[src/rtl/led_blink_arb.sv]
// Round-robin arbiter that lends one board LED to four requesters and plays
// back each winner's burst of blinks as timed ON/OFF phases followed by a GAP.
module led_blink_arb #(
    parameter int   TICK_CYC  = 50000,
    parameter int   ON_TICKS  = 250,
    parameter int   OFF_TICKS = 250,
    parameter int   GAP_TICKS = 1000,
    parameter logic LED_ACT   = 1'b1
) (
    input  logic        clk,
    input  logic        rst_n,
    input  logic [3:0]  req,
    input  logic [15:0] blinks,
    input  logic        abort,
    output logic [3:0]  gnt,
    output logic [3:0]  done,
    output logic        busy,
    output logic        led
);

    localparam int PW = (TICK_CYC > 1) ? $clog2(TICK_CYC) : 1;
    localparam logic [PW-1:0] PRE_LAST = PW'(TICK_CYC - 1);
    localparam logic [15:0]   ON_LAST  = 16'(ON_TICKS - 1);
    localparam logic [15:0]   OFF_LAST = 16'(OFF_TICKS - 1);
    localparam logic [15:0]   GAP_LAST = 16'(GAP_TICKS - 1);

    localparam logic [1:0] ST_IDLE = 2'd0;
    localparam logic [1:0] ST_ON   = 2'd1;
    localparam logic [1:0] ST_OFF  = 2'd2;
    localparam logic [1:0] ST_GAP  = 2'd3;

    logic [1:0]    state;
    logic [1:0]    ptr;
    logic [1:0]    owner;
    logic [3:0]    rem;
    logic [PW-1:0] pre;
    logic [15:0]   phase;

    logic          found;
    logic [1:0]    win;
    logic [1:0]    idx;
    logic [3:0]    win_blinks;
    logic [15:0]   cur_last;
    logic          tick;
    logic          phase_end;

    // Search req from the rr pointer upward with wrap; first hit wins.
    always_comb begin
        found = 1'b0;
        win   = ptr;
        idx   = ptr;
        for (int k = 0; k < 4; k++) begin
            idx = ptr + 2'(k);
            if (!found && req[idx]) begin
                found = 1'b1;
                win   = idx;
            end
        end
    end

    assign win_blinks = blinks[{win, 2'b00} +: 4];

    always_comb begin
        case (state)
            ST_ON:   cur_last = ON_LAST;
            ST_OFF:  cur_last = OFF_LAST;
            default: cur_last = GAP_LAST;
        endcase
    end

    assign tick      = (pre == PRE_LAST);
    assign phase_end = tick && (phase == cur_last);

    // Counters are cleared on every state change so each phase starts fresh.
    always_ff @(posedge clk or negedge rst_n) begin
        if (!rst_n) begin
            state <= ST_IDLE;
            ptr   <= 2'd0;
            owner <= 2'd0;
            rem   <= 4'd0;
            pre   <= '0;
            phase <= 16'd0;
            gnt   <= 4'd0;
            done  <= 4'd0;
            busy  <= 1'b0;
            led   <= ~LED_ACT;
        end else begin
            done <= 4'd0;
            if (state == ST_IDLE) begin
                pre   <= '0;
                phase <= 16'd0;
                if (found) begin
                    rem <= win_blinks;
                    if (win_blinks != 4'd0) begin
                        gnt   <= 4'b0001 << win;
                        busy  <= 1'b1;
                        led   <= LED_ACT;
                        owner <= win;
                        state <= ST_ON;
                    end else begin
                        done <= 4'b0001 << win;
                        ptr  <= win + 2'd1;
                    end
                end
            end else if (abort) begin
                gnt   <= 4'd0;
                busy  <= 1'b0;
                led   <= ~LED_ACT;
                ptr   <= owner + 2'd1;
                pre   <= '0;
                phase <= 16'd0;
                state <= ST_IDLE;
            end else if (phase_end) begin
                pre   <= '0;
                phase <= 16'd0;
                if (state == ST_ON) begin
                    rem <= rem - 4'd1;
                    led <= ~LED_ACT;
                    // The final blink is followed by GAP instead of OFF.
                    state <= (rem != 4'd1) ? ST_OFF : ST_GAP;
                end else if (state == ST_OFF) begin
                    led   <= LED_ACT;
                    state <= ST_ON;
                end else begin
                    done  <= gnt;
                    gnt   <= 4'd0;
                    busy  <= 1'b0;
                    ptr   <= owner + 2'd1;
                    state <= ST_IDLE;
                end
            end else begin
                pre <= tick ? '0 : pre + 1'b1;
                if (tick) begin
                    phase <= phase + 16'd1;
                end
            end
        end
    end

endmodule

[config.mk]
export PLATFORM = ihp-sg13g2
export DESIGN_NAME = led_blink_arb
export DESIGN_NICKNAME = d
export VERILOG_FILES = /design/src/rtl/led_blink_arb.sv
export SDC_FILE = /design/constraint.sdc
export NUM_CORES = 1
export LEC_CHECK = 0
export ABC_CLOCK_PERIOD_IN_PS = 2100
export BUFFER_PORTS_ARGS = -buffer_cell sg13g2_buf_2
export CORE_MARGIN = 24
export CORE_UTILIZATION = 58
export DETAILED_ROUTE_END_ITERATION = 6
export GPL_ROUTABILITY_DRIVEN = 0
export GPL_TIMING_DRIVEN = 0
export PLACE_DENSITY = 0.8
export SLEW_MARGIN = 5
export SYNTH_ARGS = -nofsm -noshare
export SYNTH_HDL_FRONTEND = slang
export SYNTH_SLANG_ARGS = --single-unit
[constraint.sdc]
create_clock -name clk -period 2.1 [get_ports clk]
set_input_delay 0.105 -clock clk [delete_from_list [all_inputs] [get_ports clk]]
set_output_delay 0.105 -clock clk [all_outputs]
set_load 0.005 [all_outputs]
[ihp-sg13g2_excerpts/config.mk]
# From ihp-sg13g2/config.mk (excerpt)
# The design's config.mk overrides what is set with ?=.
export DONT_USE_CELLS += \
sg13g2_lgcp_1 \
sg13g2_sighold \
sg13g2_slgcp_1 \
sg13g2_dfrbp_2
export MIN_ROUTING_LAYER    ?= Metal2
export MAX_ROUTING_LAYER    ?= Metal5
[ihp-sg13g2_excerpts/tech.lef]
# From ihp-sg13g2/lef/sg13g2_tech.lef (excerpt)
LAYER Metal2
  TYPE ROUTING ;
  DIRECTION VERTICAL ;
  PITCH 0.48 ;
  WIDTH 0.20 ;
END Metal2
LAYER Metal3
  TYPE ROUTING ;
  DIRECTION HORIZONTAL ;
  PITCH 0.42 ;
  WIDTH 0.20 ;
END Metal3
LAYER Metal4
  TYPE ROUTING ;
  DIRECTION VERTICAL ;
  PITCH 0.48 ;
  WIDTH 0.20 ;
END Metal4
LAYER Metal5
  TYPE ROUTING ;
  DIRECTION HORIZONTAL ;
  PITCH 0.42 ;
  WIDTH 0.20 ;
END Metal5
# From ihp-sg13g2/lef/sg13g2_stdcell.lef (excerpt)
SITE CoreSite
  CLASS CORE ;
  SIZE 0.48 BY 3.78 ;
END CoreSite
[ihp-sg13g2_excerpts/setRC.tcl]
# From ihp-sg13g2/setRC.tcl (excerpt)
# Resistance in kohm and capacitance in pF, per um of wire. Final timing uses extracted values instead.
set_layer_rc -layer Metal2 -resistance 2.53519E-03 -capacitance 1.69121E-04
set_layer_rc -layer Metal3 -resistance 1.54329E-03 -capacitance 1.82832E-04
set_layer_rc -layer Metal4 -resistance 6.31424E-04 -capacitance 1.66454E-04
set_layer_rc -layer Metal5 -resistance 6.84051E-04 -capacitance 8.57431E-05
set_wire_rc -signal -resistance 2.07259E-03 -capacitance 1.73072E-04
set_wire_rc -clock -resistance 2.48603E-03 -capacitance 1.44812E-04
[ihp-sg13g2_excerpts/cells.lib]
/* Parts of the Liberty data used for synthesis and timing (excerpt, values as in the source). It
   holds, for a selection of cell families, the type with the most total area after synthesis (run
   1). It also covers part of the worst setup path after layout (run 1). Some of that path's arcs
   have their delay table, with only the index points near the path's slews and loads. Of an arc's
   conditions, only those that set its delay on the path are kept. Other cells, attributes and
   tables are omitted. */
/* ihp-sg13g2/lib/sg13g2_stdcell_typ_1p20V_25C.lib */
library (sg13g2_stdcell_typ_1p20V_25C) {
  delay_model : table_lookup;
  capacitive_load_unit (1,pf);
  leakage_power_unit : "1pW";
  time_unit : "1ns";
  voltage_unit : "1V";
  nom_temperature : 25;
  nom_voltage : 1.2;
  operating_conditions (sg13g2_stdcell_typ_1p20V_25C) {
    process : 1;
    temperature : 25;
    voltage : 1.2;
  }
  lu_table_template (TIMING_DELAY_7x7ds1) {
    variable_1 : input_net_transition;
    variable_2 : total_output_net_capacitance;
  }
  cell (sg13g2_a21o_1) {
    area : 12.7008;
    pin (X) {
      direction : "output";
      function : "((A1*A2)+B1)";
      timing () {
        related_pin : "A2";
        timing_sense : positive_unate;
        timing_type : combinational;
        when : "!B1";
        cell_fall (TIMING_DELAY_7x7ds1) {
          index_1 ("0.0186, 0.0966, 0.174");
          index_2 ("0.001, 0.0234");
          values ( \
            "0.100553, 0.165033", \
            "0.131804, 0.196942", \
            "0.153553, 0.220067" \
          );
        }
      }
    }
    pin (A1) {
      direction : "input";
      capacitance : 0.00271758;
    }
    pin (A2) {
      direction : "input";
      capacitance : 0.00280734;
    }
    pin (B1) {
      direction : "input";
      capacitance : 0.00263163;
    }
  }
  cell (sg13g2_and2_1) {
    area : 9.072;
    cell_leakage_power : 137.61;
    pin (X) {
      direction : "output";
      function : "(A*B)";
    }
    pin (A) {
      direction : "input";
      capacitance : 0.00254256;
    }
    pin (B) {
      direction : "input";
      capacitance : 0.00253612;
    }
  }
  cell (sg13g2_buf_2) {
    area : 9.072;
    pin (X) {
      direction : "output";
      function : "A";
      timing () {
        related_pin : "A";
        timing_sense : positive_unate;
        timing_type : combinational;
        cell_rise (TIMING_DELAY_7x7ds1) {
          index_1 ("0.0186, 0.0966");
          index_2 ("0.0468, 0.078");
          values ( \
            "0.126202, 0.169967", \
            "0.164723, 0.20844" \
          );
        }
      }
    }
    pin (A) {
      direction : "input";
      capacitance : 0.00261926;
    }
  }
  cell (sg13g2_dfrbpq_1) {
    area : 48.9888;
    cell_leakage_power : 510.516;
    pin (Q) {
      direction : "output";
      function : "IQ";
      timing () {
        related_pin : "CLK";
        timing_sense : non_unate;
        timing_type : rising_edge;
        cell_rise (TIMING_DELAY_7x7ds1) {
          index_1 ("0.0186, 0.0966");
          index_2 ("0.0234, 0.039");
          values ( \
            "0.221556, 0.264872", \
            "0.259702, 0.303134" \
          );
        }
      }
    }
    pin (CLK) {
      direction : "input";
      capacitance : 0.00276968;
    }
    pin (D) {
      direction : "input";
      capacitance : 0.00141962;
    }
    pin (RESET_B) {
      direction : "input";
      capacitance : 0.00508666;
    }
    ff (IQ,IQN) {
      clear : "RESET_B'";
      clocked_on : "CLK";
      next_state : "D";
    }
  }
  cell (sg13g2_mux4_1) {
    area : 38.1024;
    cell_leakage_power : 464.975;
    pin (X) {
      direction : "output";
      function : "(A0*(!S0*!S1))+(A1*(S0*!S1))+(A2*(!S0*S1))+(A3*(S0*S1))";
      timing () {
        related_pin : "S0";
        timing_sense : negative_unate;
        timing_type : combinational;
        when : "(A2 * !A3 * S1)";
        cell_fall (TIMING_DELAY_7x7ds1) {
          index_1 ("0.0966, 0.174");
          index_2 ("0.001, 0.0234");
          values ( \
            "0.234428, 0.315231", \
            "0.259685, 0.3404" \
          );
        }
      }
    }
    pin (A0) {
      direction : "input";
      capacitance : 0.0027824;
    }
    pin (A1) {
      direction : "input";
      capacitance : 0.00275974;
    }
    pin (A2) {
      direction : "input";
      capacitance : 0.00278105;
    }
    pin (A3) {
      direction : "input";
      capacitance : 0.00284281;
    }
    pin (S0) {
      direction : "input";
      capacitance : 0.00824878;
    }
    pin (S1) {
      direction : "input";
      capacitance : 0.00501805;
    }
  }
  cell (sg13g2_nand2_1) {
    area : 7.2576;
    pin (Y) {
      direction : "output";
      function : "!(A*B)";
      timing () {
        related_pin : "B";
        timing_sense : negative_unate;
        timing_type : combinational;
        cell_fall (TIMING_DELAY_7x7ds1) {
          index_1 ("0.0186, 0.0966, 0.174");
          index_2 ("0.001, 0.0234");
          values ( \
            "0.0350609, 0.128175", \
            "0.0596944, 0.16506", \
            "0.0739712, 0.196359" \
          );
        }
      }
    }
    pin (A) {
      direction : "input";
      capacitance : 0.00288593;
    }
    pin (B) {
      direction : "input";
      capacitance : 0.00297812;
    }
  }
  cell (sg13g2_nor2_1) {
    area : 7.2576;
    cell_leakage_power : 82.9235;
    pin (Y) {
      direction : "output";
      function : "!(A+B)";
    }
    pin (A) {
      direction : "input";
      capacitance : 0.00304068;
    }
    pin (B) {
      direction : "input";
      capacitance : 0.00291906;
    }
  }
  cell (sg13g2_or4_1) {
    area : 14.5152;
    pin (X) {
      direction : "output";
      function : "(A+B+C+D)";
      timing () {
        related_pin : "D";
        timing_sense : positive_unate;
        timing_type : combinational;
        cell_fall (TIMING_DELAY_7x7ds1) {
          index_1 ("0.0186, 0.0966");
          index_2 ("0.001, 0.0234");
          values ( \
            "0.140717, 0.227439", \
            "0.166576, 0.253652" \
          );
        }
      }
    }
    pin (A) {
      direction : "input";
      capacitance : 0.00258785;
    }
    pin (B) {
      direction : "input";
      capacitance : 0.00249715;
    }
    pin (C) {
      direction : "input";
      capacitance : 0.00246439;
    }
    pin (D) {
      direction : "input";
      capacitance : 0.00238229;
    }
  }
  cell (sg13g2_xor2_1) {
    area : 14.5152;
    cell_leakage_power : 184.817;
    pin (X) {
      direction : "output";
      function : "(A^B)";
    }
    pin (A) {
      direction : "input";
      capacitance : 0.00574527;
    }
    pin (B) {
      direction : "input";
      capacitance : 0.00513561;
    }
  }
}
# ---- The excerpt's cells in the synthesized netlist (run 1)
# cell n area_um2
set synth_cells_by_type {}
lappend synth_cells_by_type {dfrbpq_1 52 2547.4}
lappend synth_cells_by_type {nor2_1 49 355.6}
lappend synth_cells_by_type {xor2_1 21 304.8}
lappend synth_cells_by_type {and2_1 19 172.4}
lappend synth_cells_by_type {mux4_1 4 152.4}
lappend synth_cells_by_type {nand2_1 21 152.4}
lappend synth_cells_by_type {a21o_1 8 101.6}
lappend synth_cells_by_type {or4_1 3 43.5}
lappend synth_cells_by_type {buf_2 1 9.1}
lappend synth_cells_by_type {{other types (23)} 119 1266.4}
lappend synth_cells_by_type {{all cells} 297 5105.6}

# ---- Cell delays on the worst setup path of the routed design (run 1)
# Loads are pin plus wire capacitance. Wire resistance can move a delay away from a plain table lookup.
dict set report layout_path_start {
  kind {register to register}
  launch_clock_arrival_ns 0.2365
}
# cell arc edge_in_out input_wire_delay_ns input_slew_ns fanout output_load_pF arc_delay_ns out_arrival_ns
set layout_path_arcs {}
lappend layout_path_arcs {dfrbpq_1 {CLK to Q} {rise to rise} 0.0000 0.0496 7 0.0265 0.2453 0.4817}
lappend layout_path_arcs {nand2_1 {B to Y} {rise to fall} 0.0002 0.1133 1 0.0051 0.0826 0.5645}
lappend layout_path_arcs {a21o_1 {A2 to X} {fall to fall} 0.0001 0.0495 1 0.0040 0.1216 0.6861}
lappend layout_path_arcs {a221oi_1 {B1 to Y} {fall to rise} 0.0000 0.0300 2 0.0142 0.2176 0.9038}
lappend layout_path_arcs {buf_8 {A to X} {rise to rise} 0.0002 0.2350 3 0.0154 0.1383 1.0422}
lappend layout_path_arcs {buf_2 {A to X} {rise to rise} 0.0000 0.0316 8 0.0494 0.1360 1.1782}
lappend layout_path_arcs {mux4_1 {S0 to X} {rise to fall} 0.0004 0.1074 3 0.0193 0.3036 1.4821}
lappend layout_path_arcs {or4_1 {D to X} {fall to fall} 0.0003 0.0914 1 0.0055 0.1822 1.6646}
lappend layout_path_arcs {buf_4 {A to X} {fall to fall} 0.0000 0.0486 6 0.0265 0.0944 1.7591}
lappend layout_path_arcs {a21o_1 {A2 to X} {fall to fall} 0.0003 0.0346 2 0.0100 0.1330 1.8923}
lappend layout_path_arcs {a221oi_1 {A2 to Y} {fall to rise} 0.0001 0.0476 1 0.0051 0.1663 2.0587}
dict set report layout_capture {
  t_arrival_ns 2.0588
  required_time_ns 2.1918
  setup_slack_ns 0.1330
}

==> impl_results.md, run 1 <==
- Status: finished clean
- Final Setup Violations: 0
- Setup slack after layout: 0.1330 ns
- Area of the multi-input gates: 2399 um^2
- Worst Max-Slew Pin Slew: 0.3471 ns
- Metal4 wire len: 207 um
- Die Wd: 141.8 um
- WL/cell: 24.45 um
- Worst Setup End Kind: register
- WL final: 8.754 mm
- Via/cell ratio: 6.053
- Synth Warn #: 1
- Total power: 2.684 mW
- CP Cell Sequence: nand2_1 > a21o_1 > a221oi_1 > buf_8 > buf_2 > mux4_1 > or4_1 > buf_4 > a21o_1 > a221oi_1
- Syn nets: 320
- WS Path Type: reg -> reg
- Root Driver: buf_4
- Pwr dens: 472.9 nW/um^2
- Fmax: 0.5084 GHz
- Metal3 WL: 3.516 mm
- Peak supply drop: 5.233 mV
- Netlist cell types: 32
- DIE HEIGHT: 141.8 um
- Buffers added on ports: 32
- Seq cells post-synth: 52
- Htree depth: 3
- Leakage Power: 206.0 nW
- Count of final hold-check violations: 0
- Max Clock Skew: 0.005208 ns
- # fillers: 394
- Dominant cell type by area after synthesis: dfrbpq_1
- First-pass GRT wire length: 14.17 mm
- Area Overhead vs Synth: 11.16%
- Vias: 2167
- Die ar.: 20110 um^2
- Initial drt markers: 152
- Clock latency on the worst-skew pair: 0.24 ns
- Routed Antenna Nets: 0
- Reg2Reg Depth: 10
- DRT Pass-1 Iters: 4
- Reg2Reg Capture Point: ptr[1]$_DFFE_PN0P_
- RSZ-0062 raised after global routing: false
- Syn Inst Count: 297
- Detail Placement HPWL: 6.865 mm
- HP Class: in -> async
- Total grt overflow: 0
- Metal2 Wirelength: 5.007 mm
- R2R Setup Slk: 0.13 ns
- Slowest-stage cell, CP: mux4_1
- Critical Path RT: 2.19 ns
- Syn Area/Cell: 17.19 um^2
- Post-Layout Cell Count: 358
- Origin of the critical flop-to-flop path: ptr[1]$_DFFE_PN0P_
- Largest net degree at the start of global routing: 9
- Worst setup SP type: register
- Seq/Total Area, Yosys: 49.89%
- Row count: 24
- Fin. max-slew vios: 0
- Synth area leaders: dfrbpq_1 50%, nor2_1 7.0%, xor2_1 6.0%
- Most frequent cells in the layout: 52 x dfrbpq_1, 49 x nor2_1, 34 x buf_2
- Pins over their fanout limit: 0
- Most common cell after layout, fill and taps aside: dfrbpq_1
- Slew HR: 86.16%
- # diodes: 0
- Starting Density: 60.13%
- Register area: 2547 um^2
- Nets: 379
- TNS Setup: 0 ns
- Vias in the first global route: 2277
- Max stage delay on crit path: 0.30 ns
- Core Area: 8491 um^2
- CTS Sinks: 52
- Num CTS Buffers: 9
- Cells after DPL: 343
- Post-synth top flop: dfrbpq_1
- CTS clk-pin slew, worst paths: 0.05 ns
- Antenna violations before repair: 0
- Design area: 5675 um^2
- CTS Buffer Depth: 2
- WP data arrival: 2.06 ns
- CTS tree: done
- Well Taps: 0
- Overall Global Routing Usage: 6.331%
- Top sig layer: Metal5
- Share of cells above drive strength 1: 14.25%
- DP Worst Slack: -0.03061 ns
- Fin crit share: 93.67%
- Mapped cell area: 5106 um^2
- Max-cap viol count: 0
- Tmin final: 1.967 ns
- Post-synth top area share: 49.89%
- Worst-path maximum fanout: 8
- Residual DRC: 0
- I/O Pins: 33
- Cell Area, Placed: 5498 um^2
==> sequential cells by signal, indices dropped and copies added (netlist names) <==
name,cells
busy,1
pre,16
done,4
state,2
gnt,4
phase,16
ptr,2
rem,4
led,1
owner,2
==> timing repair <==
action,in CTS,in global routing
pin swaps,1,1
endpoints found under the hold margin,0,1
hold buffers,0,1
setup buffers,1,0
endpoints found under the setup margin,4,10
resized for setup,0,1
==> layer usage <==
layer / vias to the layer above / track usage, %
Metal5: - / 0
Metal1: 1173 / -
Metal2: 953 / 16.62
Metal3: 39 / 9.523
Metal4: 2 / 0
==> Yosys cell counts, types with 2 or more instances <==
library cell	n
mux4_1	4
nand2b_1	2
inv_1	14
nor4_1	4
a21oi_1	9
nor3_1	9
a221oi_1	4
nand2_1	21
nor2_1	49
xor2_1	21
a21o_1	8
or3_1	3
mux2_1	7
nor3_2	2
or4_1	3
nand2_2	2
nor2b_1	5
nand4_1	7
dfrbpq_1	52
or2_1	5
buf_1	5
o21ai_1	13
a22oi_1	2
xnor2_1	12
and2_1	19
nand3_1	9
==> through the flow <==
stage,util [%],hold WS (ns)
floorplan,-,0.1609
CTS,66.62,0.003239
detailed placement,64.74,0.2661
finish,66.84,0.2187
global placement,63.55,0.2652
global route,66.84,0.2174
==> power by group <==
| group | internal, mW | switching [mW] |
|---|---|---|
| combinational | 0.341 | 0.355 |
| clock | 0.164 | 0.211 |
| sequential | 1.54 | 0.0768 |
| total | 2.04 | 0.643 |
==> how the worst max path moves through the flow <==
stage,from,endpoint,slack [ns],depth (start not counted)
5_1_grt,ptr[1]$_DFFE_PN0P_,ptr[1]$_DFFE_PN0P_,0.0001,10
6_report,ptr[1]$_DFFE_PN0P_,ptr[1]$_DFFE_PN0P_,0.13,10
3_3_place_gp,ptr[1]$_DFFE_PN0P_,ptr[1]$_DFFE_PN0P_,0.22,9
3_5_place_dp,ptr[1]$_DFFE_PN0P_,ptr[1]$_DFFE_PN0P_,-0.03,10
2_1_floorplan,ptr[1]$_DFFE_PN0P_,ptr[1]$_DFFE_PN0P_,0.43,9
4_1_cts,ptr[1]$_DFFE_PN0P_,ptr[1]$_DFFE_PN0P_,0.04,10
==> worst max-delay path: cells and delay by family (launching register included) <==
family,cells,cell delay [ns]
compound gates,4,0.64
flops,1,0.25
simple gates,2,0.26
mux,1,0.30
buf+inv,3,0.37
==> cell families after synthesis <==
kind of cell / after synthesis / synth area share (%)
AND/OR/NAND/NOR: 142 / 24.38
flip-flops: 52 / 49.89
AO/OA/AOI/OAI: 37 / 7.746
XOR/XNOR: 33 / 9.382
buffers and inverters: 22 / 3.127
multiplexers: 11 / 5.473
==> area by class of cell <==
cell class                      instances  area share (%)
Buffer                                  8           1.471
Timing Repair Buffer                   48           7.353
Inverter                               14           1.343
Clock buffer                            9           2.302
Multi-Input combinational cell        223           42.26
Sequential cell                        52           44.88
Clock inverter                          4          0.3836
Note: power is estimated with default switching activity, not from simulation.
==> inputs of run 2 (changes only) <==
--- a/config.mk
+++ b/config.mk
@@ -5,14 +5,14 @@
 export SDC_FILE = /design/constraint.sdc
 export NUM_CORES = 1
 export LEC_CHECK = 0
-export ABC_CLOCK_PERIOD_IN_PS = 2100
+export ABC_CLOCK_PERIOD_IN_PS = 2190
 export BUFFER_PORTS_ARGS = -buffer_cell sg13g2_buf_2
 export CORE_MARGIN = 24
 export CORE_UTILIZATION = 58
 export DETAILED_ROUTE_END_ITERATION = 6
 export GPL_ROUTABILITY_DRIVEN = 0
 export GPL_TIMING_DRIVEN = 0
-export PLACE_DENSITY = 0.8
+export PLACE_DENSITY = 0.87
 export SLEW_MARGIN = 5
 export SYNTH_ARGS = -nofsm -noshare
 export SYNTH_HDL_FRONTEND = slang
==> constraint.sdc (replaced) <==
create_clock -name clk -period 2.19 [get_ports clk]
set_input_delay 0.1095 -clock clk [delete_from_list [all_inputs] [get_ports clk]]
set_output_delay 0.1095 -clock clk [all_outputs]
set_load 0.005 [all_outputs]
==> run 2 against run 1 <==
Register-to-register slack about the same. Clock power decreased by 5.3%. Setup slack got worse by 0.011 ns. Critical path type unchanged.
==> impl_results.md, run 2 (synthesized netlist as in run 1, its figures left out) <==
- Worst hold path cell count: 2
- Post-CTS Hold Buffers: 0 (unchanged)
- Final core occ: 66.71% (was 66.84%)
- Tmin final: 2.068 ns (was 1.967 ns)
- Leakage Power: 206.5 nW (was 206.0 nW)
- Max-cap viol count: 0 (unchanged)
- Grt Metal4 use: 0% (unchanged)
- Fin. max-slew vios: 0 (unchanged)
- I/O Pins: 33 (unchanged)
- GR Util Metal3: 8.989% (was 9.523%)
- Worst setup SP type: register (unchanged)
- Antenna violations before repair: 0 (unchanged)
- Reg2Reg Depth: 10 (unchanged)
- Clock latency on the worst-skew pair: 0.23 ns (was 0.24 ns)
- Htree depth: 3 (unchanged)
- CTS Buffer Depth: 2 (unchanged)
- Critical Path RT: 2.30 ns (was 2.19 ns)
- Vias: 2209 (was 2167)
- Die ar.: 20110 um^2 (unchanged)
- Die Wd: 141.8 um (unchanged)
- RSZ-0062 raised after global routing: false (unchanged)
- Pins over their fanout limit: 0 (unchanged)
- Final Setup Violations: 0 (unchanged)
- Register area: 2547 um^2 (unchanged)
- WS Path Type: reg -> reg (unchanged)
- # diodes: 0 (unchanged)
- Overall Global Routing Usage: 6.112% (was 6.331%)
- DRT Pass-1 Iters: 4 (unchanged)
- Count of final hold-check violations: 0 (unchanged)
- DIE HEIGHT: 141.8 um (unchanged)
- WP data arrival: 2.17 ns (was 2.06 ns)
- Vias in the first global route: 2294 (was 2277)
- Max Clock Skew: 0.007339 ns (was 0.005208 ns)
- WL/cell: 23.69 um (was 24.45 um)
- Pwr dens: 451.4 nW/um^2 (was 472.9 nW/um^2)
- Initial drt markers: 148 (was 152)
- Routed Antenna Nets: 0 (unchanged)
- CTS resizes: 0 (unchanged)
- Largest net degree at the start of global routing: 9 (unchanged)
- Starting Density: 60.13% (unchanged)
- Share of cells above drive strength 1: 13.97% (was 14.25%)
- Status: finished clean (unchanged)
- Slew HR: 85.93% (was 86.16%)
- WL final: 8.480 mm (was 8.754 mm)
- CTS clk-pin slew, worst paths: 0.05 ns (about the same)
- Via/cell ratio: 6.170 (was 6.053)
- Area Overhead vs Synth: 10.95% (was 11.16%)
- Num CTS Buffers: 9 (unchanged)
- Most frequent cells in the layout: 52 x dfrbpq_1, 49 x nor2_1, 33 x buf_2 (was 52 x dfrbpq_1, 49 x nor2_1, 34 x buf_2)
- Nets: 379 (unchanged)
- Total grt overflow: 0 (unchanged)
- Worst Max-Slew Pin Slew: 0.3527 ns (was 0.3471 ns)
- HP Class: in -> reg (was in -> async)
- Detail Placement HPWL: 6.823 mm (was 6.865 mm)
- Fmax: 0.4835 GHz (was 0.5084 GHz)
- Buffers added on ports: 32 (unchanged)
- Most common cell after layout, fill and taps aside: dfrbpq_1 (unchanged)
- Row count: 24 (unchanged)
- # fillers: 395 (was 394)
- First-pass GRT wire length: 13.93 mm (was 14.17 mm)
- Worst-path maximum fanout: 8 (unchanged)
- Peak supply drop: 8.956 mV (was 5.233 mV)
- CTS Sinks: 52 (unchanged)
- Largest regs: phase x16, pre x16 (unchanged)
- Residual DRC: 0 (unchanged)
- Fin crit share: 94.44% (was 93.67%)
- TNS Setup: 0 ns (unchanged)
- Core Area: 8491 um^2 (unchanged)
- GR peak layer: Metal2 (unchanged)
- Root Driver: buf_4 (unchanged)
- Worst Setup End Kind: register (unchanged)
- Well Taps: 0 (unchanged)
- Metal2 usage: 16.31% (was 16.62%)
- CTS tree: done (unchanged)
- Post-CTS setup buffer count: 0 (was 1)
- Area of the multi-input gates: 2399 um^2 (unchanged)
[run 2: final timing paths]
check / from / to / slack, ns
min in group asynchronous: rst_n / pre[7]$_DFF_PN0_ / 0.21
min reg2reg: busy$_DFFE_PN0P_ / busy$_DFFE_PN0P_ / 0.32
max in group asynchronous: rst_n / pre[0]$_DFF_PN0_ / 1.44
min: abort / state[1]$_DFFE_PN0P_ / 0.04
max: ptr[1]$_DFFE_PN0P_ / done[2]$_DFF_PN0_ / 0.12
max reg2reg: ptr[1]$_DFFE_PN0P_ / done[2]$_DFF_PN0_ / 0.12
[run 2: layout make-up]
type,count,area share [%]
Clock inverter,4,0.3844
Buffer,8,1.473
Timing Repair Buffer,48,7.175
Sequential cell,52,44.97
Multi-Input combinational cell,223,42.34
Clock buffer,9,2.306
Inverter,14,1.345
[run 2: report_power, final]
part / internal, mW / total, mW / switching, mW
combinational: 0.323 / 0.655 / 0.331
clock: 0.157 / 0.355 / 0.198
sequential: 1.47 / 1.55 / 0.0737
[run 2: through the flow]
stage / hold slack, ns / power (mW) / cells / instance area [um^2] / setup slack [ns]
after floorplan: 0.1654 / 2.019 / 297 / 5106 / 0.5173
after global placement: 0.2681 / 2.168 / 329 / 5396 / 0.3431
after detailed placement: 0.2739 / 2.217 / 345 / 5512 / 0.1700
after CTS: 0.02689 / 2.568 / 358 / 5665 / 0.1358
after global routing: 0.02189 / 2.680 / 358 / 5665 / 0.004061
final: 0.03924 / 2.557 / 358 / 5665 / 0.1217
[run 2: worst max-delay path: stages, from the launching register on]
cell and delay (ns):
dfrbpq_1 0.26, nand2_1 0.09, a21o_1 0.13, a221oi_1 0.31
buf_8 0.17, buf_1 0.17, mux4_1 0.20, or4_1 0.22
buf_4 0.10, nor2_1 0.15, a21o_1 0.16
[run 2: metal layers]
metal | wire length, um | share of wire, %
Metal2 | 4755 | 56
Metal3 | 3471 | 41
Metal4 | 254 | 3.0
Metal5 | 0 | 0
==> inputs of run 3 (changes only) <==
--- a/config.mk
+++ b/config.mk
@@ -5,14 +5,15 @@
 export SDC_FILE = /design/constraint.sdc
 export NUM_CORES = 1
 export LEC_CHECK = 0
-export ABC_CLOCK_PERIOD_IN_PS = 2190
+export ABC_CLOCK_PERIOD_IN_PS = 2440
 export BUFFER_PORTS_ARGS = -buffer_cell sg13g2_buf_2
 export CORE_MARGIN = 24
-export CORE_UTILIZATION = 58
+export CORE_UTILIZATION = 63
 export DETAILED_ROUTE_END_ITERATION = 6
 export GPL_ROUTABILITY_DRIVEN = 0
 export GPL_TIMING_DRIVEN = 0
-export PLACE_DENSITY = 0.87
+export PLACE_DENSITY = 0.93
+export SKIP_CTS_REPAIR_TIMING = 1
 export SLEW_MARGIN = 5
 export SYNTH_ARGS = -nofsm -noshare
 export SYNTH_HDL_FRONTEND = slang
==> constraint.sdc (replaced) <==
create_clock -name clk -period 2.44 [get_ports clk]
set_input_delay 0.122 -clock clk [delete_from_list [all_inputs] [get_ports clk]]
set_output_delay 0.122 -clock clk [all_outputs]
set_load 0.005 [all_outputs]
==> run 3 against run 2 <==
Register-to-register slack better by 0.25 ns. Non-clock buffer count down 2. Largest power group unchanged. Clock power down 9.3%. Final area down 0.26%. Critical path type unchanged. Clock skew up 0.0017 ns.
==> impl_results.md, run 3 (synthesized netlist as in run 1, its figures left out) <==
- Worst Setup End Kind: register (unchanged)
- Sw Share: 24.15% (was 23.59%)
- Vias: 2225 (was 2209)
- Num CTS Buffers: 9 (unchanged)
- Metal3 WL: 3.377 mm (was 3.471 mm)
- Combinational group share of total power: 26.0% (was 25.6%)
- Worst Hold End: state[1]$_DFFE_PN0P_ (unchanged)
- Largest regs: phase x16, pre x16 (unchanged)
- WP buf/inv: 3 (unchanged)
- Internal power: 1.753 mW (was 1.954 mW)
- WP data arrival: 2.14 ns (was 2.17 ns)
- Status: finished clean (unchanged)
- Detail Placement HPWL: 6.878 mm (was 6.823 mm)
- CP delay by family, top: compound AO/OA/AOI/OAI gates (unchanged)
- Largest net degree at the start of global routing: 9 (unchanged)
- Pwr dens: 409.1 nW/um^2 (was 451.4 nW/um^2)
- Slowest-stage cell, CP: a221oi_1 (unchanged)
- Max-cap viol count: 0 (unchanged)
- Worst hold path cell count: 2 (unchanged)
- Origin of the critical flop-to-flop path: ptr[1]$_DFFE_PN0P_ (unchanged)
- I/O Pins: 33 (unchanged)
- Nets: 377 (was 379)
- CTS Buffer Depth: 2 (unchanged)
- Max Clock Skew: 0.009047 ns (was 0.007339 ns)
- Starting Density: 65.43% (was 60.13%)
- DP Worst Slack: 0.3917 ns (was 0.1700 ns)
- Root Driver: buf_4 (unchanged)
- CP Cell Sequence: nand2_1 > a21o_1 > a221oi_1 > buf_8 > buf_1 > mux4_1 > or4_1 > buf_4 > a21o_1 > a221oi_1 (was nand2_1 > a21o_1 > a221oi_1 > buf_8 > buf_1 > mux4_1 > or4_1 > buf_4 > nor2_1 > a21o_1)
- WS Path Type: reg -> reg (unchanged)
- TNS Setup: 0 ns (unchanged)
- Slew HR: 86.15% (was 85.93%)
- CTS clk-pin slew, worst paths: 0.05 ns (about the same)
- GR Util Metal3: 8.781% (was 8.989%)
- Max stage delay on crit path: 0.29 ns (was 0.31 ns)
- # diodes: 0 (unchanged)
- WL/cell: 24.60 um (was 23.69 um)
- Clock latency on the worst-skew pair: 0.23 ns (about the same)
- Most common cell after layout, fill and taps aside: dfrbpq_1 (unchanged)
- Grt Metal4 use: 0.3113% (was 0%)
- RSZ-0062 raised after global routing: false (unchanged)
- Total grt overflow: 0 (unchanged)
- Die ar.: 19050 um^2 (was 20110 um^2)
- GR peak layer: Metal2 (unchanged)
- Clk pwr share: 13.9% (about the same)
- WL final: 8.758 mm (was 8.480 mm)
- Worst setup SP type: register (unchanged)
- Fin. max-slew vios: 0 (unchanged)
- Worst-path maximum fanout: 8 (unchanged)
- Area Overhead vs Synth: 10.66% (was 10.95%)
- CTS tree: done (unchanged)
- Buffers added on ports: 32 (unchanged)
- Die Wd: 138.0 um (was 141.8 um)
- Residual DRC: 0 (unchanged)
- Metal2 usage: 18.01% (was 16.31%)
- Overall Global Routing Usage: 6.483% (was 6.112%)
- Via/cell ratio: 6.250 (was 6.170)
- Final Setup Violations: 0 (unchanged)
- Well Taps: 0 (unchanged)
- Peak supply drop: 3.867 mV (was 8.956 mV)
- # fillers: 342 (was 395)
- First-pass GRT wire length: 14.51 mm (was 13.93 mm)
- R2R Setup Slk: 0.38 ns (was 0.12 ns)
- Share of power burned in registers: 60.1% (was 60.5%)
- Reg2Reg Capture Point: ptr[1]$_DFFE_PN0P_ (was done[2]$_DFF_PN0_)
- Metal2 Wirelength: 5.038 mm (was 4.755 mm)
- HP Class: in -> reg (unchanged)
- Leakage Power: 165.1 nW (was 206.5 nW)
- Row count: 23 (was 24)
- Total power: 2.312 mW (was 2.557 mW)
- Htree depth: 3 (unchanged)
- Worst Max-Slew Pin Slew: 0.3473 ns (was 0.3527 ns)
- NetSw: 0.5582 mW (was 0.6031 mW)
- Count of final hold-check violations: 0 (unchanged)
- Setup slack after layout: 0.3756 ns (was 0.1217 ns)
- Reg2Reg Depth: 10 (unchanged)
- Antenna violations before repair: 0 (unchanged)
- Share of cells above drive strength 1: 14.04% (was 13.97%)
- Pins over their fanout limit: 0 (unchanged)
- Core Area: 7804 um^2 (was 8491 um^2)
- Fmax: 0.4844 GHz (was 0.4835 GHz)
- Routed Antenna Nets: 0 (unchanged)
- Metal4 wire len: 342 um (was 254 um)
- Fin crit share: 84.61% (was 94.44%)
- CTS Sinks: 52 (unchanged)
- DRT Pass-1 Iters: 4 (unchanged)
- Vias in the first global route: 2334 (was 2294)
- Hold Startpoint: abort (unchanged)
- Tmin final: 2.064 ns (was 2.068 ns)
- Initial drt markers: 192 (was 148)
- Critical Path RT: 2.51 ns (was 2.30 ns)
- Most frequent cells in the layout: 52 x dfrbpq_1, 49 x nor2_1, 33 x buf_2 (unchanged)
- DIE HEIGHT: 138.0 um (was 141.8 um)
[run 3: cell count changes in the layout (fill, tap and decap cells not counted), sizes merged]
cell and delta:
buf -2
[run 3: area by class of cell]
cell class	count	area [um^2]	area share, %
repair buffers	46	391.9	6.936
plain buffers	8	83.46	1.477
flip-flops and latches	52	2547	45.09
clock inverters	4	21.77	0.3854
multi-input cells	223	2399	42.45
inverters	14	76.20	1.349
clock buffers	9	130.6	2.312
[run 3: per-stage QoR]
stage          utilization (%)  std cells  instance area [um^2]  hold WS (ns)
5_1_grt                  72.40        356                  5650       0.03628
3_3_place_gp             69.15        329                  5396        0.2822
6_report                 72.40        356                  5650       0.04821
4_1_cts                  72.40        356                  5650       0.03681
2_1_floorplan                -        297                  5106        0.1779
3_5_place_dp             70.45        343                  5498        0.2826
[run 3: worst register-to-register path: stages, from the launching register on]
cell      delay, ns
dfrbpq_1       0.24
nand2_1        0.08
a21o_1         0.12
a221oi_1       0.29
buf_8          0.16
buf_1          0.19
mux4_1         0.20
or4_1          0.22
buf_4          0.10
a21o_1         0.15
a221oi_1       0.18
[run 3: power groups by stage]
stage | sequential (mW) | clock (mW) | combinational (mW)
final | 1.39 | 0.322 | 0.600
after global routing | 1.40 | 0.354 | 0.663
after CTS | 1.39 | 0.327 | 0.599
after detailed placement | 1.40 | 0 | 0.595
after global placement | 1.40 | 0 | 0.553
after floorplan | 1.39 | 0 | 0.426
[run 3: metal layers]
metal | up-vias | share of wire, %
Metal5 | - | 0
Metal4 | 0 | 3.9
Metal3 | 64 | 39
Metal2 | 991 | 58
Metal1 | 1170 | -
[run 3: how the worst max path moves through the flow]
stage                       start  cells past startpoint  slack (ns)            endpoint
6_report       ptr[1]$_DFFE_PN0P_                     10        0.38  ptr[1]$_DFFE_PN0P_
5_1_grt        ptr[1]$_DFFE_PN0P_                     10        0.22  ptr[1]$_DFFE_PN0P_
4_1_cts        ptr[1]$_DFFE_PN0P_                     10        0.38  ptr[1]$_DFFE_PN0P_
3_5_place_dp   ptr[1]$_DFFE_PN0P_                     10        0.39  ptr[1]$_DFFE_PN0P_
3_3_place_gp   ptr[1]$_DFFE_PN0P_                      9        0.56  ptr[1]$_DFFE_PN0P_
2_1_floorplan  ptr[1]$_DFFE_PN0P_                      9        0.77  ptr[1]$_DFFE_PN0P_
